Note: the PDK is modified. The flow below ran on IHP SG13G2 with a modified .lib file, in which the cells' delays, pin capacitances and power were randomly rescaled. The results are therefore not those of the original IHP SG13G2. The other PDK files (.lef, .gds, wire RC) are unchanged.

`config.mk`:
```
export PLATFORM = ihp-sg13g2
export DESIGN_NAME = instr_fetch_flat
export DESIGN_NICKNAME = d
export VERILOG_FILES = /design/src/rtl/instr_fetch_if.sv /design/src/rtl/instr_fetch.sv /design/src/flat_wrapper.sv
export SDC_FILE = /design/constraint.sdc
export NUM_CORES = 1
export LEC_CHECK = 0
export ABC_CLOCK_PERIOD_IN_PS = 2100
export BUFFER_PORTS_ARGS = -buffer_cell sg13g2_buf_4
export CAP_MARGIN = 20
export CORE_MARGIN = 24
export CORE_UTILIZATION = 54
export DETAILED_ROUTE_END_ITERATION = 8
export GPL_TIMING_DRIVEN = 0
export HOLD_SLACK_MARGIN = 0.12
export LIB_FILES = /design/modified/sg13g2_stdcell_typ_1p20V_25C.lib
export PLACE_DENSITY_LB_ADDON = 0.2
export RECOVER_POWER = 100
export SYNTH_ARGS = -nofsm -noshare
export SYNTH_HDL_FRONTEND = slang
export SYNTH_SLANG_ARGS = --single-unit
```
`constraint.sdc`:
```
create_clock -name clk -period 2.1 [get_ports clk]
set_input_delay 0.42 -clock clk [delete_from_list [all_inputs] [get_ports clk]]
set_output_delay 0.42 -clock clk [all_outputs]
set_load 0.1 [all_outputs]
```
`src/rtl/instr_fetch_if.sv`:
```
// Fetch-stage bundle: PC-register feedback, redirect, imem req/gnt/rvalid and
// decode valid/ready. master = fetch unit, slave = its surroundings.
interface instr_fetch_if #(
  parameter int XLEN = 32
);
  logic [XLEN-1:0] curr_pc;
  logic [XLEN-1:0] next_pc;
  logic            pc_en;
  logic            redirect_valid;
  logic [XLEN-1:0] redirect_pc;
  logic            imem_req;
  logic [XLEN-1:0] imem_addr;
  logic            imem_gnt;
  logic            imem_rvalid;
  logic [XLEN-1:0] imem_rdata;
  logic            if_valid;
  logic [XLEN-1:0] if_pc;
  logic [XLEN-1:0] if_instr;
  logic            if_ready;

  modport master (
    input  curr_pc, redirect_valid, redirect_pc, imem_gnt, imem_rvalid,
           imem_rdata, if_ready,
    output next_pc, pc_en, imem_req, imem_addr, if_valid, if_pc, if_instr
  );

  modport slave (
    output curr_pc, redirect_valid, redirect_pc, imem_gnt, imem_rvalid,
           imem_rdata, if_ready,
    input  next_pc, pc_en, imem_req, imem_addr, if_valid, if_pc, if_instr
  );
endinterface

```
`src/rtl/instr_fetch.sv`:
```
// Instruction fetch: imem req/gnt/rvalid to decode valid/ready; gnt->if_valid 2 cycles min.
// Backpressure: requests stop once outstanding+buffered reaches DEPTH; redirect flushes.
module instr_fetch #(
  parameter int XLEN  = 32,
  parameter int DEPTH = 4
) (
  input  logic          clk,
  input  logic          rst,
  instr_fetch_if.master bus
);
  localparam int AW = $clog2(DEPTH);
  // Discards are not bounded by DEPTH (back-to-back redirects), only by what
  // the memory can hold in flight; a few spare bits cover that.
  localparam int DW = AW + 4;
  localparam logic [AW:0] DEPTH_W = (AW + 1)'(DEPTH);

  // One ring holds every live fetch: [rd,fill) returned, [fill,wr) granted.
  logic [AW:0]     wr_ptr, fill_ptr, rd_ptr;
  logic [DW-1:0]   disc_cnt;
  logic [XLEN-1:0] pc_mem    [DEPTH];
  logic [XLEN-1:0] instr_mem [DEPTH];

  logic [AW:0] pend_cnt, occ, occ_after_pop;
  logic        pop, credit, accept, drop, fill;

  assign pend_cnt      = wr_ptr - fill_ptr;
  assign occ           = wr_ptr - rd_ptr;
  assign pop           = bus.if_valid && bus.if_ready;
  assign occ_after_pop = occ - {{AW{1'b0}}, pop};
  assign credit        = occ_after_pop < DEPTH_W;

  assign bus.imem_req  = credit && !bus.redirect_valid && !rst;
  assign bus.imem_addr = bus.curr_pc;
  assign accept        = bus.imem_req && bus.imem_gnt;

  assign drop = bus.imem_rvalid && (disc_cnt != '0);
  assign fill = bus.imem_rvalid && (disc_cnt == '0);

  assign bus.pc_en   = accept || bus.redirect_valid;
  assign bus.next_pc = bus.redirect_valid ? (bus.redirect_pc & ~XLEN'(3))
                                          : bus.curr_pc + XLEN'(4);

  assign bus.if_valid = fill_ptr != rd_ptr;
  assign bus.if_pc    = pc_mem[rd_ptr[AW-1:0]];
  assign bus.if_instr = instr_mem[rd_ptr[AW-1:0]];

  always_ff @(posedge clk or posedge rst) begin
    if (rst) begin
      wr_ptr   <= '0;
      fill_ptr <= '0;
      rd_ptr   <= '0;
      disc_cnt <= '0;
    end else if (bus.redirect_valid) begin
      // Flush beats any same-cycle pop or fill; in-flight grants become discards.
      wr_ptr   <= '0;
      fill_ptr <= '0;
      rd_ptr   <= '0;
      disc_cnt <= disc_cnt + DW'(pend_cnt) - DW'(bus.imem_rvalid);
    end else begin
      if (accept) wr_ptr   <= wr_ptr + 1'b1;
      if (fill)   fill_ptr <= fill_ptr + 1'b1;
      if (pop)    rd_ptr   <= rd_ptr + 1'b1;
      if (drop)   disc_cnt <= disc_cnt - DW'(1);
    end
  end

  always_ff @(posedge clk) begin
    if (accept) pc_mem[wr_ptr[AW-1:0]]      <= bus.curr_pc;
    if (fill)   instr_mem[fill_ptr[AW-1:0]] <= bus.imem_rdata;
  end
endmodule

```
`src/flat_wrapper.sv`:
```
// flat-port wrapper written by rule: the top's interface ports become plain ports
module instr_fetch_flat 
#(
  parameter int XLEN  = 32,
  parameter int DEPTH = 4
)
  (clk, rst, bus_curr_pc, bus_redirect_valid, bus_redirect_pc, bus_imem_gnt, bus_imem_rvalid, bus_imem_rdata, bus_if_ready, bus_next_pc, bus_pc_en, bus_imem_req, bus_imem_addr, bus_if_valid, bus_if_pc, bus_if_instr);
  instr_fetch_if #(.XLEN(XLEN)) bus_i ();
  input  logic clk;
  input  logic rst;
  input wire logic [$bits(bus_i.curr_pc)-1:0] bus_curr_pc;
  input wire logic [$bits(bus_i.redirect_valid)-1:0] bus_redirect_valid;
  input wire logic [$bits(bus_i.redirect_pc)-1:0] bus_redirect_pc;
  input wire logic [$bits(bus_i.imem_gnt)-1:0] bus_imem_gnt;
  input wire logic [$bits(bus_i.imem_rvalid)-1:0] bus_imem_rvalid;
  input wire logic [$bits(bus_i.imem_rdata)-1:0] bus_imem_rdata;
  input wire logic [$bits(bus_i.if_ready)-1:0] bus_if_ready;
  output wire logic [$bits(bus_i.next_pc)-1:0] bus_next_pc;
  output wire logic [$bits(bus_i.pc_en)-1:0] bus_pc_en;
  output wire logic [$bits(bus_i.imem_req)-1:0] bus_imem_req;
  output wire logic [$bits(bus_i.imem_addr)-1:0] bus_imem_addr;
  output wire logic [$bits(bus_i.if_valid)-1:0] bus_if_valid;
  output wire logic [$bits(bus_i.if_pc)-1:0] bus_if_pc;
  output wire logic [$bits(bus_i.if_instr)-1:0] bus_if_instr;
  assign bus_i.curr_pc = bus_curr_pc;
  assign bus_i.redirect_valid = bus_redirect_valid;
  assign bus_i.redirect_pc = bus_redirect_pc;
  assign bus_i.imem_gnt = bus_imem_gnt;
  assign bus_i.imem_rvalid = bus_imem_rvalid;
  assign bus_i.imem_rdata = bus_imem_rdata;
  assign bus_i.if_ready = bus_if_ready;
  assign bus_next_pc = bus_i.next_pc;
  assign bus_pc_en = bus_i.pc_en;
  assign bus_imem_req = bus_i.imem_req;
  assign bus_imem_addr = bus_i.imem_addr;
  assign bus_if_valid = bus_i.if_valid;
  assign bus_if_pc = bus_i.if_pc;
  assign bus_if_instr = bus_i.if_instr;
  instr_fetch #(.XLEN(XLEN), .DEPTH(DEPTH)) u_core (.clk(clk), .rst(rst), .bus(bus_i));
endmodule
```
`ihp-sg13g2_excerpts/config.mk`:
```
# Some lines of ihp-sg13g2/config.mk
# The design's config.mk overrides what is set with ?=.
export DONT_USE_CELLS += \
sg13g2_lgcp_1 \
sg13g2_sighold \
sg13g2_slgcp_1 \
sg13g2_dfrbp_2
export IO_PLACER_V ?= Metal2
export IO_PLACER_H ?= Metal3
export CORE_MARGIN ?= 17.5
export PLACE_DENSITY ?= 0.65
export MIN_ROUTING_LAYER    ?= Metal2
export MAX_ROUTING_LAYER    ?= Metal5
```
`ihp-sg13g2_excerpts/tech.lef`:
```
# Some lines of ihp-sg13g2/lef/sg13g2_tech.lef
LAYER Metal2
  TYPE ROUTING ;
  DIRECTION VERTICAL ;
  PITCH 0.48 ;
  WIDTH 0.20 ;
END Metal2
LAYER Metal3
  TYPE ROUTING ;
  DIRECTION HORIZONTAL ;
  PITCH 0.42 ;
  WIDTH 0.20 ;
END Metal3
LAYER Metal4
  TYPE ROUTING ;
  DIRECTION VERTICAL ;
  PITCH 0.48 ;
  WIDTH 0.20 ;
END Metal4
LAYER Metal5
  TYPE ROUTING ;
  DIRECTION HORIZONTAL ;
  PITCH 0.42 ;
  WIDTH 0.20 ;
END Metal5
# Some lines of ihp-sg13g2/lef/sg13g2_stdcell.lef
SITE CoreSite
  CLASS CORE ;
  SIZE 0.48 BY 3.78 ;
END CoreSite
```
`ihp-sg13g2_excerpts/setRC.tcl`:
```
# Some lines of ihp-sg13g2/setRC.tcl
# kohm/um and pF/um, for estimates until the routed wires are extracted.
set_layer_rc -layer Metal2 -resistance 2.53519E-03 -capacitance 1.69121E-04
set_layer_rc -layer Metal3 -resistance 1.54329E-03 -capacitance 1.82832E-04
set_layer_rc -layer Metal4 -resistance 6.31424E-04 -capacitance 1.66454E-04
set_layer_rc -layer Metal5 -resistance 6.84051E-04 -capacitance 8.57431E-05
set_wire_rc -signal -resistance 2.07259E-03 -capacitance 1.73072E-04
set_wire_rc -clock -resistance 2.48603E-03 -capacitance 1.44812E-04
```
`ihp-sg13g2_excerpts/modified/cells.lib`:
```
/* modified .lib: these are not the original PDK's values */
/* An excerpt, not the whole library; the values are the modified ones that the flow read. Cells:
   for some kinds of gate, the type with the most instances after synthesis (run 1). It also covers
   part of the worst setup path after synthesis (run 1). Delay tables are given for some arcs of
   that path, cut to the rows and columns near its slews and loads. Where several tables fit an
   arc's edges, the slowest sets its delay; tables that set no delay on this path are left out.
   Further tables are examples, with their first few index points only. Everything else is left out.
   */
/* /design/modified/sg13g2_stdcell_typ_1p20V_25C.lib (modified) */
library (sg13g2_stdcell_typ_1p20V_25C) {
  delay_model : table_lookup;
  capacitive_load_unit (1,pf);
  leakage_power_unit : "1pW";
  time_unit : "1ns";
  voltage_unit : "1V";
  nom_voltage : 1.2;
  power_lut_template (POWER_7x7ds1) {
    variable_1 : input_transition_time;
    variable_2 : total_output_net_capacitance;
  }
  lu_table_template (TIMING_DELAY_7x7ds1) {
    variable_1 : input_net_transition;
    variable_2 : total_output_net_capacitance;
  }
  power_lut_template (passive_POWER_7x1ds1) {
    variable_1 : input_transition_time;
  }
  cell (sg13g2_a21oi_1) {
    area : 9.072;
    cell_leakage_power : 74.41;
    pin (Y) {
      direction : "output";
      function : "!((A1*A2)+B1)";
      max_capacitance : 0.3;
      timing () {
        related_pin : "A1";
        timing_sense : negative_unate;
        timing_type : combinational;
        cell_rise (TIMING_DELAY_7x7ds1) {
          index_1 ("0.0186, 0.0966, 0.174");
          index_2 ("0.001, 0.0234, 0.039");
          values ( \
            "0.03659, 0.139388, 0.209614", \
            "0.0566653, 0.164706, 0.235263", \
            "0.0676545, 0.185993, 0.257447" \
          );
        }
      }
    }
    pin (A1) {
      direction : "input";
      capacitance : 0.00301392;
    }
    pin (A2) {
      direction : "input";
      capacitance : 0.00304949;
    }
    pin (B1) {
      direction : "input";
      capacitance : 0.00287829;
    }
  }
  cell (sg13g2_and2_1) {
    area : 9.072;
    cell_leakage_power : 147.243;
    pin (X) {
      direction : "output";
      function : "(A*B)";
      max_capacitance : 0.3;
    }
    pin (A) {
      direction : "input";
      capacitance : 0.00203405;
    }
    pin (B) {
      direction : "input";
      capacitance : 0.0020289;
    }
  }
  cell (sg13g2_and4_1) {
    area : 14.5152;
    pin (X) {
      direction : "output";
      function : "(A*B*C*D)";
      max_capacitance : 0.3;
      timing () {
        related_pin : "D";
        timing_sense : positive_unate;
        timing_type : combinational;
        cell_rise (TIMING_DELAY_7x7ds1) {
          index_1 ("0.0186, 0.0966");
          index_2 ("0.001, 0.0234");
          values ( \
            "0.111735, 0.178012", \
            "0.134095, 0.200678" \
          );
        }
      }
    }
    pin (A) {
      direction : "input";
      capacitance : 0.00189582;
    }
    pin (B) {
      direction : "input";
      capacitance : 0.00199663;
    }
    pin (C) {
      direction : "input";
      capacitance : 0.00199295;
    }
    pin (D) {
      direction : "input";
      capacitance : 0.00199932;
    }
  }
  cell (sg13g2_buf_1) {
    area : 7.2576;
    cell_leakage_power : 73.9124;
    pin (X) {
      direction : "output";
      function : "A";
      max_capacitance : 0.3;
      internal_power () {
        related_pin : "A";
        rise_power (POWER_7x7ds1) {
          index_1 ("0.0186, 0.0966");
          index_2 ("0.001, 0.0234");
          values ( \
            "0.00748589, 0.00802299", \
            "0.0071304, 0.00757063" \
          );
        }
      }
    }
    pin (A) {
      direction : "input";
      capacitance : 0.00219549;
    }
  }
  cell (sg13g2_buf_2) {
    area : 9.072;
    pin (X) {
      direction : "output";
      function : "A";
      max_capacitance : 0.6;
      timing () {
        related_pin : "A";
        timing_sense : positive_unate;
        timing_type : combinational;
        cell_rise (TIMING_DELAY_7x7ds1) {
          index_1 ("0.0186, 0.0966");
          index_2 ("0.001, 0.0468, 0.078");
          values ( \
            "0.0392478, 0.0883414, 0.118977", \
            "0.0654559, 0.115306, 0.145908" \
          );
        }
      }
    }
    pin (A) {
      direction : "input";
      capacitance : 0.00254068;
    }
  }
  cell (sg13g2_buf_4) {
    area : 14.5152;
    pin (X) {
      direction : "output";
      function : "A";
      max_capacitance : 1.2;
      timing () {
        related_pin : "A";
        timing_sense : positive_unate;
        timing_type : combinational;
        cell_rise (TIMING_DELAY_7x7ds1) {
          index_1 ("0.0186, 0.0966, 0.174");
          index_2 ("0.001, 0.0936");
          values ( \
            "0.0496039, 0.10253", \
            "0.0787934, 0.132548", \
            "0.0994483, 0.154934" \
          );
        }
      }
    }
    pin (A) {
      direction : "input";
      capacitance : 0.00359109;
    }
  }
  cell (sg13g2_dfrbpq_1) {
    area : 48.9888;
    cell_leakage_power : 393.097;
    pin (Q) {
      direction : "output";
      function : "IQ";
      max_capacitance : 0.3;
      timing () {
        related_pin : "CLK";
        timing_sense : non_unate;
        timing_type : rising_edge;
        cell_rise (TIMING_DELAY_7x7ds1) {
          index_1 ("0.0186, 0.0966, 0.174");
          index_2 ("0.001, 0.0234");
          values ( \
            "0.193827, 0.274729", \
            "0.240415, 0.32203", \
            "0.272244, 0.35371" \
          );
        }
      }
    }
    pin (CLK) {
      direction : "input";
      capacitance : 0.00276968;
      internal_power () {
        rise_power (passive_POWER_7x1ds1) {
          index_1 ("0.0186, 0.0966");
          values ( \
            "0.0124829, 0.0120464" \
          );
        }
      }
    }
    pin (D) {
      direction : "input";
      capacitance : 0.00141962;
    }
    pin (RESET_B) {
      direction : "input";
      capacitance : 0.00508666;
    }
    ff (IQ,IQN) {
      clear : "RESET_B'";
      clocked_on : "CLK";
      next_state : "D";
    }
  }
  cell (sg13g2_inv_1) {
    area : 5.4432;
    cell_leakage_power : 83.7943;
    pin (Y) {
      direction : "output";
      function : "!(A)";
      max_capacitance : 0.3;
      timing () {
        related_pin : "A";
        timing_sense : negative_unate;
        timing_type : combinational;
        cell_rise (TIMING_DELAY_7x7ds1) {
          index_1 ("0.0186, 0.0966");
          index_2 ("0.001, 0.0234");
          values ( \
            "0.0195365, 0.0806521", \
            "0.0378417, 0.12101" \
          );
        }
      }
    }
    pin (A) {
      direction : "input";
      capacitance : 0.00203589;
    }
  }
  cell (sg13g2_mux2_1) {
    area : 18.144;
    cell_leakage_power : 234.022;
    pin (X) {
      direction : "output";
      function : "(!S*A0)+(S*A1)";
      max_capacitance : 0.3;
      timing () {
        related_pin : "A0";
        timing_sense : positive_unate;
        timing_type : combinational;
        cell_rise (TIMING_DELAY_7x7ds1) {
          index_1 ("0.0186, 0.0966, 0.174");
          index_2 ("0.001, 0.0234, 0.039");
          values ( \
            "0.0863164, 0.163473, 0.211971", \
            "0.125117, 0.202637, 0.251241", \
            "0.151521, 0.230016, 0.278776" \
          );
        }
      }
      internal_power () {
        related_pin : "S";
        rise_power (POWER_7x7ds1) {
          index_1 ("0.0186, 0.0966, 0.174");
          index_2 ("0.001, 0.0234, 0.039");
          values ( \
            "0.016429, 0.0171178, 0.0171676", \
            "0.0162636, 0.0169176, 0.0170233", \
            "0.0162072, 0.016733, 0.0168445" \
          );
        }
      }
    }
    pin (A0) {
      direction : "input";
      capacitance : 0.00197419;
    }
    pin (A1) {
      direction : "input";
      capacitance : 0.00204807;
    }
    pin (S) {
      direction : "input";
      capacitance : 0.00358572;
    }
  }
  cell (sg13g2_nand2_1) {
    area : 7.2576;
    cell_leakage_power : 89.3702;
    pin (Y) {
      direction : "output";
      function : "!(A*B)";
      max_capacitance : 0.3;
    }
    pin (A) {
      direction : "input";
      capacitance : 0.00225103;
    }
    pin (B) {
      direction : "input";
      capacitance : 0.00232293;
    }
  }
  cell (sg13g2_nand4_1) {
    area : 10.8864;
    pin (Y) {
      direction : "output";
      function : "!(A*B*C*D)";
      max_capacitance : 0.3;
      timing () {
        related_pin : "C";
        timing_sense : negative_unate;
        timing_type : combinational;
        cell_fall (TIMING_DELAY_7x7ds1) {
          index_1 ("0.0186, 0.0966");
          index_2 ("0.001, 0.0234");
          values ( \
            "0.0641437, 0.208262", \
            "0.0849204, 0.232553" \
          );
        }
      }
    }
    pin (A) {
      direction : "input";
      capacitance : 0.0022394;
    }
    pin (B) {
      direction : "input";
      capacitance : 0.00234807;
    }
    pin (C) {
      direction : "input";
      capacitance : 0.00236267;
    }
    pin (D) {
      direction : "input";
      capacitance : 0.00233949;
    }
  }
  cell (sg13g2_nor2_1) {
    area : 7.2576;
    cell_leakage_power : 73.8019;
    pin (Y) {
      direction : "output";
      function : "!(A+B)";
      max_capacitance : 0.3;
    }
    pin (A) {
      direction : "input";
      capacitance : 0.00212848;
    }
    pin (B) {
      direction : "input";
      capacitance : 0.00204334;
    }
  }
  cell (sg13g2_nor2_2) {
    area : 10.8864;
    pin (Y) {
      direction : "output";
      function : "!(A+B)";
      max_capacitance : 0.3;
      timing () {
        related_pin : "B";
        timing_sense : negative_unate;
        timing_type : combinational;
        cell_rise (TIMING_DELAY_7x7ds1) {
          index_1 ("0.0186, 0.0966, 0.174, 0.3294");
          index_2 ("0.001, 0.0234");
          values ( \
            "0.0295079, 0.0943513", \
            "0.0490057, 0.12658", \
            "0.0590387, 0.153532", \
            "0.0729528, 0.194747" \
          );
        }
      }
    }
    pin (A) {
      direction : "input";
      capacitance : 0.00406232;
    }
    pin (B) {
      direction : "input";
      capacitance : 0.00392302;
    }
  }
  cell (sg13g2_o21ai_1) {
    area : 9.072;
    cell_leakage_power : 157.034;
    pin (Y) {
      direction : "output";
      function : "!((A1+A2)*B1)";
      max_capacitance : 0.3;
      timing () {
        related_pin : "A2";
        timing_sense : negative_unate;
        timing_type : combinational;
        cell_rise (TIMING_DELAY_7x7ds1) {
          index_1 ("0.0186, 0.0966");
          index_2 ("0.0648, 0.108");
          values ( \
            "0.586296, 0.932787", \
            "0.628531, 0.97582" \
          );
        }
      }
    }
    pin (A1) {
      direction : "input";
      capacitance : 0.00289953;
    }
    pin (A2) {
      direction : "input";
      capacitance : 0.00287292;
    }
    pin (B1) {
      direction : "input";
      capacitance : 0.00276028;
    }
  }
  cell (sg13g2_or3_2) {
    area : 14.5152;
    cell_leakage_power : 185.72;
    pin (X) {
      direction : "output";
      function : "(A+B+C)";
      max_capacitance : 0.6;
      timing () {
        related_pin : "A";
        timing_sense : positive_unate;
        timing_type : combinational;
        cell_rise (TIMING_DELAY_7x7ds1) {
          index_1 ("0.0186, 0.0966");
          index_2 ("0.001, 0.0468");
          values ( \
            "0.0700006, 0.139238", \
            "0.11115, 0.181052" \
          );
        }
      }
    }
    pin (A) {
      direction : "input";
      capacitance : 0.00261155;
    }
    pin (B) {
      direction : "input";
      capacitance : 0.00254676;
    }
    pin (C) {
      direction : "input";
      capacitance : 0.00242068;
    }
  }
  cell (sg13g2_tiehi) {
    area : 7.2576;
    cell_leakage_power : 41.8076;
    pin (L_HI) {
      direction : "output";
      function : "1";
    }
  }
  cell (sg13g2_xnor2_1) {
    area : 14.5152;
    cell_leakage_power : 235.668;
    pin (Y) {
      direction : "output";
      function : "!(A^B)";
      max_capacitance : 0.3;
    }
    pin (A) {
      direction : "input";
      capacitance : 0.00500339;
    }
    pin (B) {
      direction : "input";
      capacitance : 0.0045286;
    }
  }
  cell (sg13g2_xor2_1) {
    area : 14.5152;
    pin (X) {
      direction : "output";
      function : "(A^B)";
      max_capacitance : 0.3;
      timing () {
        related_pin : "B";
        timing_sense : positive_unate;
        timing_type : combinational;
        when : "!A";
        cell_fall (TIMING_DELAY_7x7ds1) {
          index_1 ("0.0186, 0.0966, 0.174");
          index_2 ("0.001, 0.0234");
          values ( \
            "0.063962, 0.112082", \
            "0.0886206, 0.137882", \
            "0.105412, 0.155913" \
          );
        }
      }
    }
    pin (A) {
      direction : "input";
      capacitance : 0.00511329;
    }
    pin (B) {
      direction : "input";
      capacitance : 0.00457069;
    }
  }
}
```
(results with the modified .lib)
Word-level counts from Yosys, hierarchy flattened
Memory sizes are Yosys's and may differ from the RTL's. Index checks and enable logic that the tools add are counted.

Register bits: 15. Bits of input ports: 102. Logic and storage cells: 46. Output and inout bits: 131. Memories: 2. RAM bits: 256.

Memory list: u_core.instr_mem (depth 4, width 32, rd ports 1, clocked after memory_dff 0, wr ports 1, RTL line instr_fetch.sv:21) `logic [XLEN-1:0] instr_mem [DEPTH];`; u_core.pc_mem (depth 4, width 32, rd ports 1, clocked after memory_dff 0, wr ports 1, RTL line instr_fetch.sv:20) `logic [XLEN-1:0] pc_mem [DEPTH];`.

Muxes and demuxes: 13. Reduce and logical (&&, ||, !) cells: 15. Magnitude comparators: 1. Add/subtract/negate cells: 10. Equal/unequal tests: 1.

Operator list (number): $add A32 B3 Y32 const B (1); $mux W32 (1); $mux W3 (6); $mux W6 (2); $add A3 B1 Y3 const B (3); $reduce_bool A2 Y1 (4); $add A6 B3 Y6 (1); $logic_and A1 B1 Y1 (6); $logic_not A6 Y1 (1); $reduce_bool A6 Y1 (1); $sub A3 B3 Y3 (2); $sub A6 B1 Y6 (1); $sub A6 B1 Y6 const B (1); $mux W1 (4); $lt A3 B3 Y1 const B (1); $ne A3 B3 Y1 (1); $sub A3 B1 Y3 (1); $logic_not A1 Y1 (2); $logic_or A1 B1 Y1 (1).

Depth between registers and ports, before layout
Gate-level depths: netlist (run 1).

Depth after elaboration: 9. Gate-level depth with buffers: 12. Mapped depth without buffers: 8.

Worst setup path before layout (run 1)
Ideal clock, no wire load.

Path type: input port to output port. Start point: input port bus_curr_pc[4]. End point: output port bus_next_pc[31]. Buffers on the path: 3. Stages on the path: 11. Data required time: 1.680 ns. Slack: -0.474 ns. Data arrival time: 2.154 ns. Cell sequence: buf_4 > and4_1 > buf_2 > nand4_1 > nor2_2 > buf_4 > and3_1 > and4_1 > nand3_1 > xor2_1 > o21ai_1.

Longest elaborated chain between the ends: 2.

Ends and longest elaborated chain: start: declaration (RTL line flat_wrapper.sv:11) `input wire logic [$bits(bus_i.curr_pc)-1:0] bus_curr_pc;`; $add A32 B3 Y32 (RTL line instr_fetch.sv:41) `: bus.curr_pc + XLEN'(4);`; $mux W32 (RTL line instr_fetch.sv:40) `assign bus.next_pc = bus.redirect_valid ? (bus.redirect_pc & ~XLEN'(3))`; end: declaration (RTL line flat_wrapper.sv:18) `output wire logic [$bits(bus_i.next_pc)-1:0] bus_next_pc;`.

Every way passes these cells.

Worst setup path in the final report (run 1)
Start point: input port bus_curr_pc[2]. End point: output port bus_next_pc[10].

Same word-level chain as after synthesis.

The excerpt's cells in the synthesized netlist (run 1)
Instances and area: dfrbpq_1 (number 271, area of all instances 13276.0 um^2); mux2_1 (number 256, area of all instances 4644.9 um^2); buf_1 (number 94, area of all instances 682.2 um^2); nand2_1 (number 58, area of all instances 420.9 um^2); o21ai_1 (number 44, area of all instances 399.2 um^2); xnor2_1 (number 27, area of all instances 391.9 um^2); xor2_1 (number 27, area of all instances 391.9 um^2); nor2_1 (number 19, area of all instances 137.9 um^2); buf_2 (number 18, area of all instances 163.3 um^2); inv_1 (number 10, area of all instances 54.4 um^2); nand4_1 (number 9, area of all instances 98.0 um^2); a21oi_1 (number 9, area of all instances 81.6 um^2); and2_1 (number 9, area of all instances 81.6 um^2); buf_4 (number 6, area of all instances 87.1 um^2); and4_1 (number 5, area of all instances 72.6 um^2); nor2_2 (number 2, area of all instances 21.8 um^2); or3_2 (number 1, area of all instances 14.5 um^2); tiehi (number 1, area of all instances 7.3 um^2); types not in the excerpt (14) (number 116, area of all instances 3028.2 um^2); all cells (number 982, area of all instances 24055.3 um^2).

Cell delays on the worst setup path before layout (run 1)
Ideal clock, no wire load.

Path type: input port to output port. Input arrival: 0.4200 ns.

Arc by arc: buf_4 (pins A -> X, edge in and out rise -> rise, input slew 0.0000 ns, fanout 7, load 0.0177 pF, arc delay 0.0522 ns, arrival at the output 0.4722 ns); and4_1 (pins C -> X, edge in and out rise -> rise, input slew 0.0240 ns, fanout 1, load 0.0026 pF, arc delay 0.1148 ns, arrival at the output 0.5870 ns); buf_2 (pins A -> X, edge in and out rise -> rise, input slew 0.0298 ns, fanout 4, load 0.0115 pF, arc delay 0.0543 ns, arrival at the output 0.6412 ns); nand4_1 (pins C -> Y, edge in and out rise -> fall, input slew 0.0250 ns, fanout 2, load 0.0083 pF, arc delay 0.1131 ns, arrival at the output 0.7543 ns); nor2_2 (pins B -> Y, edge in and out fall -> rise, input slew 0.1066 ns, fanout 1, load 0.0037 pF, arc delay 0.0601 ns, arrival at the output 0.8144 ns); buf_4 (pins A -> X, edge in and out rise -> rise, input slew 0.0475 ns, fanout 8, load 0.0208 pF, arc delay 0.0718 ns, arrival at the output 0.8862 ns); and3_1 (pins A -> X, edge in and out rise -> rise, input slew 0.0273 ns, fanout 3, load 0.0087 pF, arc delay 0.0955 ns, arrival at the output 0.9817 ns); and4_1 (pins D -> X, edge in and out rise -> rise, input slew 0.0429 ns, fanout 3, load 0.0094 pF, arc delay 0.1435 ns, arrival at the output 1.1252 ns); nand3_1 (pins C -> Y, edge in and out rise -> fall, input slew 0.0506 ns, fanout 1, load 0.0045 pF, arc delay 0.0723 ns, arrival at the output 1.1975 ns); xor2_1 (pins B -> X, edge in and out fall -> fall, input slew 0.0548 ns, fanout 1, load 0.0027 pF, arc delay 0.0791 ns, arrival at the output 1.2766 ns); o21ai_1 (pins A2 -> Y, edge in and out fall -> rise, input slew 0.0345 ns, fanout 1, load 0.1000 pF, arc delay 0.8774 ns, arrival at the output 2.1540 ns).

Data arrival time: 2.1540 ns. Data required time: 1.6800 ns. Slack: -0.4740 ns.

(results with the modified .lib)
==> impl_metrics.json, run 1 <==
{
  "run_status": "finished, final reports clean",
  "grt_pass1_wl_mm": 72.97,
  "p_sw_mw": 4.994,
  "htree_levels": 3,
  "maxCapViolations": 0,
  "die_w_um": 259.1,
  "synth_area_leader_cell": "dfrbpq_1",
  "cp.arrival_ns": 1.64,
  "yosysSeqAreaShare_pct": 55.19,
  "syn_inst": 982,
  "ant_nets": 0,
  "yosysWarnings": 1,
  "layout_commonest_cell": "dfrbpq_1",
  "firstDrtPassIters": 4,
  "final_cell_mix": "dfrbpq_1 (271), buf_1 (267), mux2_1 (256), tiehi (256), buf_4 (91)",
  "layout.nets": 1678,
  "core_area_mm2": 0.04381,
  "finalSetupViolations": 0,
  "diodes": 0,
  "rsz0062_at_grt": "true",
  "boundaryPins": 233,
  "period_needed_ns": 2.063,
  "path_max_fanout": 6,
  "wl_per_cell_um": 30.97,
  "yosys.area.top_type_share_pct": 55.19,
  "clk_path_buf_depth": 3,
  "fmax_mhz": 484.7,
  "clk_latency_ns": 0.20,
  "cts_sinks": 271,
  "place_ws_ns": -0.1246,
  "drc": 0,
  "finalCritPeriodShare_pct": 98.24,
  "num_tap_cells": 0,
  "critPathRequiredTime_ns": 1.68,
  "syn_to_final_growth_pct": 28.52,
  "cp-start-kind": "input port",
  "skew_ns": 0.006466,
  "combPwrFrac_pct": 27.3,
  "avgSynthCellArea_um2": 24.50,
  "drv_fanout": 0,
  "final_max_slew_viol_count": 0,
  "path_class": "in2out",
  "slew_headroom_pct": 86.78,
  "via_per_inst": 5.624,
  "grt_overflow": 0,
  "multiInputGateArea_mm2": 0.009709,
  "hold_class": "reg2reg",
  "layout-drive-gt1-share_pct": 12.84,
  "grt_antenna_before_repair": 0,
  "initial_core_util_pct": 54.91,
  "num_vias": 8892,
  "die_h_um": 259.1,
  "first_global_vias": 9744,
  "dpl.hpwl_mm": 37.72,
  "place_congestion": 0.5880,
  "hold_buffers": 0,
  "io_buffers": 211,
  "tightest_slew_ns": 0.3316,
  "setup_slack_ns": 0.03702,
  "synth_area_leaders": "dfrbpq_1 (55%), mux2_1 (19%), mux4_1 (10%)",
  "clk_pin_slew_ns": 0.02,
  "fill_cells": 1917,
  "cts_tree": "done",
  "grt_max_degree": 9,
  "sw_frac_of_total_pct": 23.62,
  "hold_ws_ns": 0.3380,
  "drt_first_iter_violations": 348,
  "leakage_nw": 769.0,
  "ff_latch_area_mm2": 0.01328,
  "peakVddDrop_uv": 10290,
  "cts_buffers": 43,
  "synthDistinctLibCells": 32,
  "die-area_mm2": 0.06711,
  "row_count": 55,
  "netlist_area_mm2": 0.02406,
  "p_clk_share_pct": 26.4,
  "p_int_mw": 16.15,
  "power_frac_seq_pct": 46.3,
  "finalHoldViolCount": 0,
  "wl_mm": 48.96,
  "clockRootBuffer": "buf_8",
  "ys_ff_latch": 271,
  "p_per_area_mw_per_mm2": 683.9,
  "grt_usage_pct": 9.514,
  "crit_path_end_kind": "output pin"
}
## routing by layer
layer | wire, um | track usage [%] | part of all wire (%) | vias up
Metal3 | 21070 | 14.78 | 43 | 81
Metal1 | - | - | - | 4723
Metal2 | 27340 | 24.27 | 56 | 4088
Metal5 | 0 | 0 | 0 | -
Metal4 | 543 | 0 | 1.1 | 0
## cell type report
class                           instances  share of cell area, %
Buffer                                120                  3.298
Sequential cell                       271                  42.94
Inverter                               10                 0.1761
Clock buffer                           50                  6.585
Timing Repair Buffer                  295                  9.584
Tie cell                              256                  6.010
Multi-Input combinational cell        579                  31.40
## critical path, cell delays in order
cell,delay (ns)
buf_16,0.04
buf_16,0.04
and4_2,0.13
nand4_1,0.11
buf_1,0.07
buf_1,0.04
buf_1,0.04
buf_1,0.04
buf_1,0.04
buf_1,0.04
buf_1,0.05
buf_1,0.04
buf_1,0.04
buf_2,0.05
buf_1,0.04
buf_1,0.04
buf_1,0.04
xnor2_1,0.07
o21ai_1,0.12
buf_4,0.14
## Yosys cell counts
| library cell | instances |
|---|---|
| nand4_1 | 9 |
| nand3_1 | 11 |
| mux2_1 | 256 |
| buf_4 | 6 |
| a21o_1 | 2 |
| nand2b_1 | 9 |
| nor2b_1 | 5 |
| or3_2 | 1 |
| a21oi_1 | 9 |
| buf_1 | 94 |
| nor2_2 | 2 |
| buf_16 | 1 |
| nor4_1 | 4 |
| and2_1 | 9 |
| nor2_1 | 19 |
| tiehi | 1 |
| xor2_1 | 27 |
| inv_1 | 10 |
| o21ai_1 | 44 |
| nand3b_1 | 3 |
| buf_8 | 2 |
| a221oi_1 | 2 |
| nand2_1 | 58 |
| or3_1 | 1 |
| and3_1 | 3 |
| buf_2 | 18 |
| mux4_1 | 64 |
| a22oi_1 | 1 |
| xnor2_1 | 27 |
| nor3_1 | 8 |
| and4_1 | 5 |
| dfrbpq_1 | 271 |
## metrics by stage
stage          std cells  power (mW)  utilization [%]  cell area, um^2  TNS [ns]
2_1_floorplan       1237       14.53                -            25980    -5.742
3_3_place_gp        1448       16.03            66.29            29040         0
3_5_place_dp        1504       16.15            67.22            29450   -0.5912
4_1_cts             1569       21.76            72.17            31620         0
5_1_grt             1581       21.70            70.57            30920   -0.3791
6_report            1581       21.14            70.57            30920         0
## final timing paths
kind / to / cells past startpoint / slack (ns) / startpoint
worst min register to register: u_core.disc_cnt[4]$_DFFE_PP0P_ / 1 / 0.34 / u_core.disc_cnt[4]$_DFFE_PP0P_
worst max-delay path: bus_next_pc[10] / 20 / 0.04 / bus_curr_pc[2]
worst max register to register: u_core.pc_mem[3][13]$_DFFE_PP_ / 11 / 0.14 / u_core.wr_ptr[1]$_DFFE_PP0P_
max in group asynchronous: u_core.disc_cnt[0]$_DFFE_PP0P_ / 4 / 1.14 / rst
min in group asynchronous: u_core.wr_ptr[2]$_DFFE_PP0P_ / 2 / 0.55 / rst
worst min-delay path: u_core.disc_cnt[4]$_DFFE_PP0P_ / 1 / 0.34 / u_core.disc_cnt[4]$_DFFE_PP0P_
## power groups by stage
stage,Combinational (mW),Clock (mW),Sequential (mW)
floorplan,4.82,0,9.71
CTS,6.35,5.61,9.80
finish,5.77,5.57,9.80
global placement,6.22,0,9.80
global route,6.03,5.80,9.87
detailed placement,6.31,0,9.84
## state kept, by name, indices dropped and copies added (netlist names)
register / cells
u_core.disc_cnt: 6
u_core.fill_ptr: 3
u_core.instr_mem: 128
u_core.pc_mem: 128
u_core.rd_ptr: 3
u_core.wr_ptr: 3
## kinds of logic after synthesis
family	count (synthesis)	synth area share, %
buffers and inverters	131	4.488
AND/OR/NAND/NOR	147	5.318
AO/OA/AOI/OAI	58	2.270
XOR/XNOR	54	3.258
flip-flops	271	55.19
multiplexers	320	29.45
other	1	0.03017
## repair_timing
| item | in CTS | in global routing |
|---|---|---|
| setup buffers | 16 | 12 |
| pin swaps | 2 | 8 |
| endpoints found under the setup margin | 9 | 31 |
| resized for setup | 6 | 6 |
No activity file was read; power rests on OpenSTA's default activity.
==> inputs of run 2 (changes only) <==
--- a/config.mk
+++ b/config.mk
@@ -10,6 +10,7 @@
 export CAP_MARGIN = 20
 export CORE_MARGIN = 24
 export CORE_UTILIZATION = 54
+export CTS_BUF_LIST = sg13g2_buf_4 sg13g2_buf_8
 export DETAILED_ROUTE_END_ITERATION = 8
 export GPL_TIMING_DRIVEN = 0
 export HOLD_SLACK_MARGIN = 0.12
(results with the modified .lib)
==> run 2 against run 1 <==
  * Fmax up 0.38%
  * Sequential share of layout area up 1.3 points
  * Combinational power about the same
  * Die area unchanged
  * Critical path depth up 1
  * Cell count down 0.25%
  * Clock power down 36%
  * Critical path type unchanged
==> impl_metrics.json, run 2 (same netlist as run 1, synthesis figures left out) <==
{
  "firstDrtPassIters": 4,
  "layout_commonest_cell": "dfrbpq_1",
  "place_ws_ns": -0.1246,
  "clockRootBuffer": "buf_8",
  "finalSetupViolations": 0,
  "grt.metal3_usage_pct": 14.63,
  "grt_util_metal4_pct": 0,
  "clk_latency_ns": 0.19,
  "num_vias": 8833,
  "dpl.hpwl_mm": 37.72,
  "fin_cells": 1577,
  "clk_path_buf_depth": 3,
  "top_usage_layer": "Metal2",
  "power_mw": 19.12,
  "wl_per_cell_um": 30.55,
  "diodes": 0,
  "ant_nets": 0,
  "hold_ws_ns": 0.3371,
  "cp_common_cell": "buf_1",
  "layout-drive-gt1-share_pct": 13.00,
  "cp-start-kind": "input port",
  "cp.arrival_ns": 1.64,
  "period_needed_ns": 2.055,
  "grt_pass1_wl_mm": 72.30,
  "critPathRequiredTime_ns": 1.68,
  "drt_first_iter_violations": 389,
  "tns_ns": 0,
  "finalHoldViolCount": 0,
  "final_max_slew_viol_count": 0,
  "syn_to_final_growth_pct": 24.78,
  "row_count": 55,
  "leakage_nw": 789.8,
  "drv_fanout": 0,
  "tightest_slew_ns": 0.3307,
  "p_per_area_mw_per_mm2": 637.1,
  "run_status": "finished, final reports clean",
  "path_class": "in2out",
  "postPlaceCellArea_mm2": 0.02945,
  "num_tap_cells": 0,
  "die_h_um": 259.1,
  "crit_chain": "buf_16, buf_16, and4_2, nand4_1, buf_2, buf_1, buf_1, buf_2, buf_1, buf_1, buf_1, buf_2, buf_1, buf_1, buf_1, buf_1, buf_1, buf_1, xnor2_1, o21ai_1, buf_4",
  "drc": 0,
  "core_area_mm2": 0.04381,
  "grt_antenna_before_repair": 0,
  "stdcell_area_mm2": 0.03002,
  "critPathSlowestCell": "buf_4",
  "skew_ns": 0.005115,
  "place_congestion": 0.5880,
  "cts_sinks": 271,
  "layout.nets": 1674,
  "wl_mm": 48.18,
  "grt_max_degree": 9,
  "clk_pin_slew_ns": 0.02,
  "initial_core_util_pct": 54.91,
  "crit_family": "buffers and inverters",
  "maxCapViolations": 0,
  "die-area_mm2": 0.06711,
  "fin_util_pct": 68.52,
  "hold_class": "reg2reg",
  "grt_overflow": 0,
  "crit_path_end_kind": "output pin",
  "fmax_mhz": 486.6,
  "rsz0062_at_grt": "true",
  "hold_buffers": 0,
  "boundaryPins": 233,
  "io_buffers": 211,
  "slowest_delay_ns": 0.14,
  "die_w_um": 259.1,
  "htree_levels": 3,
  "setup_slack_ns": 0.04492,
  "peakVddDrop_uv": 7582,
  "slew_headroom_pct": 86.81,
  "path_max_fanout": 8,
  "grt_usage_pct": 9.407,
  "dp_cells": 1504,
  "first_global_vias": 9691,
  "via_per_inst": 5.601,
  "cts_tree": "done",
  "finalCritPeriodShare_pct": 97.86,
  "cp_num_buf_inv": 17,
  "final_cell_mix": "dfrbpq_1 (271), buf_1 (262), mux2_1 (256), tiehi (256), buf_4 (90)",
  "grt_use_metal2_pct": 23.97,
  "cts_buffers": 43
}
run 2: cell count changes in the layout (fill, tap and decap cells not counted), moves of 2 or more:
cell    delta
buf_2      +2
buf_8     +40
buf_1      -5
buf_16    -40
run 2: final timing paths:
| check | start | endpoint | slack (ns) | cells after the start |
|---|---|---|---|---|
| min in group asynchronous | rst | u_core.wr_ptr[2]$_DFFE_PP0P_ | 0.57 | 2 |
| setup / recovery | bus_curr_pc[2] | bus_next_pc[10] | 0.04 | 21 |
| hold / removal | u_core.disc_cnt[4]$_DFFE_PP0P_ | u_core.disc_cnt[4]$_DFFE_PP0P_ | 0.34 | 1 |
| setup reg to reg | u_core.wr_ptr[1]$_DFFE_PP0P_ | u_core.pc_mem[3][29]$_DFFE_PP_ | 0.12 | 11 |
| max in group asynchronous | rst | u_core.disc_cnt[0]$_DFFE_PP0P_ | 1.12 | 4 |
| hold reg to reg | u_core.disc_cnt[4]$_DFFE_PP0P_ | u_core.disc_cnt[4]$_DFFE_PP0P_ | 0.34 | 1 |
run 2: per-layer routing:
| layer | vias up | routed length (um) |
|---|---|---|
| Metal5 | - | 0 |
| Metal2 | 4059 | 26970 |
| Metal4 | 0 | 355 |
| Metal1 | 4701 | - |
| Metal3 | 73 | 20860 |
run 2: final cells by class:
class	count	area, um^2
clock buffers	50	1170
flip-flops and latches	271	13280
tie cells	256	1858
plain buffers	120	1022
multi-input cells	579	9712
repair buffers	291	2923
inverters	10	54.43
fillers	1993	13790
run 2: power by group:
group | switching (mW) | internal, mW
registers | 0.281 | 9.50
logic | 3.19 | 2.58
clock network | 1.29 | 2.28
total | 4.76 | 14.4
run 2: timing repair:
action / CTS / global route
setup buffers: 16 / 8
setup endpoints to repair: 9 / 30
pin swaps: 2 / 6
resized for setup: 6 / 8
==> inputs of run 3 (changes only) <==
--- a/config.mk
+++ b/config.mk
@@ -9,7 +9,7 @@
 export BUFFER_PORTS_ARGS = -buffer_cell sg13g2_buf_4
 export CAP_MARGIN = 20
 export CORE_MARGIN = 24
-export CORE_UTILIZATION = 54
+export CORE_UTILIZATION = 50
 export CTS_BUF_LIST = sg13g2_buf_4 sg13g2_buf_8
 export DETAILED_ROUTE_END_ITERATION = 8
 export GPL_TIMING_DRIVEN = 0
(results with the modified .lib)
==> run 3 against run 2 <==
  * Largest power group unchanged
  * Global-route usage fell by 0.70 points
  * Total power fell by 0.17%
  * Critical endpoint is now bus_next_pc[30]
  * Cell count fell by 0.89%
==> impl_metrics.json, run 3 (same netlist as run 1, synthesis figures left out) <==
{
  "row_count": 57,
  "power_mw": 19.09,
  "die_h_um": 267.3,
  "ant_nets": 0,
  "fill_cells": 2292,
  "p_per_area_mw_per_mm2": 639.3,
  "rsz0062_at_grt": "true",
  "p_sw_mw": 4.733,
  "io_buffers": 211,
  "grt_overflow": 0,
  "peakVddDrop_uv": 8582,
  "layout.nets": 1660,
  "wl_per_cell_um": 30.82,
  "final_max_slew_viol_count": 0,
  "grt_usage_pct": 8.708,
  "maxCapViolations": 0,
  "clk_path_buf_depth": 3,
  "clk_latency_ns": 0.19,
  "critPathRequiredTime_ns": 1.68,
  "grt_pass1_wl_mm": 72.20,
  "grt_max_degree": 9,
  "cts_tree": "done",
  "num_vias": 8711,
  "finalHoldViolCount": 0,
  "cp.arrival_ns": 1.61,
  "place_congestion": 0.5858,
  "first_global_vias": 9720,
  "power_frac_seq_pct": 51.2,
  "syn_to_final_growth_pct": 24.15,
  "grt_antenna_before_repair": 0,
  "die_w_um": 267.3,
  "core_area_mm2": 0.04716,
  "boundaryPins": 233,
  "cp-start-kind": "input port",
  "path_class": "in2out",
  "crit_path_end_kind": "output pin",
  "combPwrFrac_pct": 30.1,
  "postPlaceCellArea_mm2": 0.02945,
  "slew_headroom_pct": 87.10,
  "firstDrtPassIters": 4,
  "tightest_slew_ns": 0.3235,
  "p_clk_share_pct": 18.7,
  "via_per_inst": 5.573,
  "initial_core_util_pct": 51.01,
  "period_needed_ns": 2.025,
  "finalCritPeriodShare_pct": 96.43,
  "reg2reg_slack_ns": 0.16,
  "p_int_mw": 14.36,
  "fmax_mhz": 493.8,
  "hold_class": "reg2reg",
  "skew_ns": 0.004879,
  "diodes": 0,
  "die-area_mm2": 0.07147,
  "run_status": "finished, final reports clean",
  "final_cell_mix": "dfrbpq_1 (271), buf_1 (258), mux2_1 (256), tiehi (256), buf_4 (88)",
  "dpl.hpwl_mm": 37.66,
  "drc": 0,
  "leakage_nw": 944.2,
  "stdcell_area_mm2": 0.02987,
  "num_tap_cells": 0,
  "drv_fanout": 0,
  "sw_frac_of_total_pct": 24.79,
  "path_max_fanout": 7,
  "finalSetupViolations": 0,
  "wl_mm": 48.17,
  "layout_commonest_cell": "dfrbpq_1",
  "layout-drive-gt1-share_pct": 12.60,
  "cts_sinks": 271,
  "drt_first_iter_violations": 347,
  "clockRootBuffer": "buf_8",
  "cts_buffers": 43,
  "clk_pin_slew_ns": 0.02,
  "htree_levels": 3
}
[run 3: changes by cell type in the layout (fill, tap and decap cells not counted)]
cell / change
and3_1: -1
and3_2: +1
buf_1: -4
buf_2: -6
buf_4: -2
buf_8: -1
dlygate4sd2_1: -1
[run 3: metrics by stage]
stage	std cells	setup WS [ns]	setup TNS (ns)	hold slack (ns)	util [%]
6_report	1563	0.07487	0	0.3483	63.33
5_1_grt	1563	-0.01757	-0.03653	0.3748	63.33
4_1_cts	1558	0.008181	0	0.3507	65.02
3_5_place_dp	1504	-0.1308	-0.4696	0.3442	62.44
3_3_place_gp	1448	-0.02860	-0.02860	0.3193	61.58
2_1_floorplan	1237	-0.4378	-5.742	0.3031	-
[run 3: power by group through the flow]
| stage | clock network [mW] | registers, mW | logic, mW |
|---|---|---|---|
| 2_1_floorplan | 0 | 9.71 | 4.82 |
| 3_3_place_gp | 0 | 9.81 | 6.23 |
| 3_5_place_dp | 0 | 9.84 | 6.29 |
| 4_1_cts | 3.62 | 9.78 | 6.32 |
| 5_1_grt | 3.82 | 9.84 | 5.98 |
| 6_report | 3.58 | 9.77 | 5.74 |
[run 3: worst max-delay path: stages]
cell and delay [ns]:
buf_16 0.04, buf_16 0.04, and4_1 0.10, buf_2 0.06, nand4_1 0.09, nor2_2 0.09, buf_8 0.06, and3_2 0.11
and4_2 0.15, buf_1 0.06, nand2_1 0.05, xor2_1 0.08, o21ai_1 0.11, buf_4 0.14
[run 3: layout make-up]
class	instances	area [um^2]	share of cell area (%)
flip-flops and latches	271	13280	44.45
multi-input cells	579	9712	32.52
repair buffers	276	2763	9.253
tie cells	256	1858	6.221
clock buffers	50	1170	3.919
plain buffers	121	1031	3.451
inverters	10	54.43	0.1823
[run 3: final timing paths]
check / start / endpoint / depth (start not counted)
worst max-delay path: bus_curr_pc[2] / bus_next_pc[30] / 14
worst min-delay path: u_core.disc_cnt[4]$_DFFE_PP0P_ / u_core.disc_cnt[4]$_DFFE_PP0P_ / 1
worst max register to register: u_core.wr_ptr[1]$_DFFE_PP0P_ / u_core.pc_mem[3][20]$_DFFE_PP_ / 11
worst min register to register: u_core.disc_cnt[4]$_DFFE_PP0P_ / u_core.disc_cnt[4]$_DFFE_PP0P_ / 1
max in group asynchronous: rst / u_core.disc_cnt[5]$_DFFE_PP0P_ / 4
min in group asynchronous: rst / u_core.rd_ptr[1]$_DFFE_PP0P_ / 2
[run 3: timing repair]
action,CTS,global route
pin swaps,3,6
hold buffers,0,0
setup buffers,4,5
endpoints found under the setup margin,8,27
cloned,0,0
gates resized for setup,5,8
[run 3: per-layer routing]
| metal | track usage [%] | routed length, um |
|---|---|---|
| Metal5 | 0 | 0 |
| Metal4 | 0 | 540 |
| Metal3 | 14.20 | 21680 |
| Metal2 | 21.34 | 25950 |
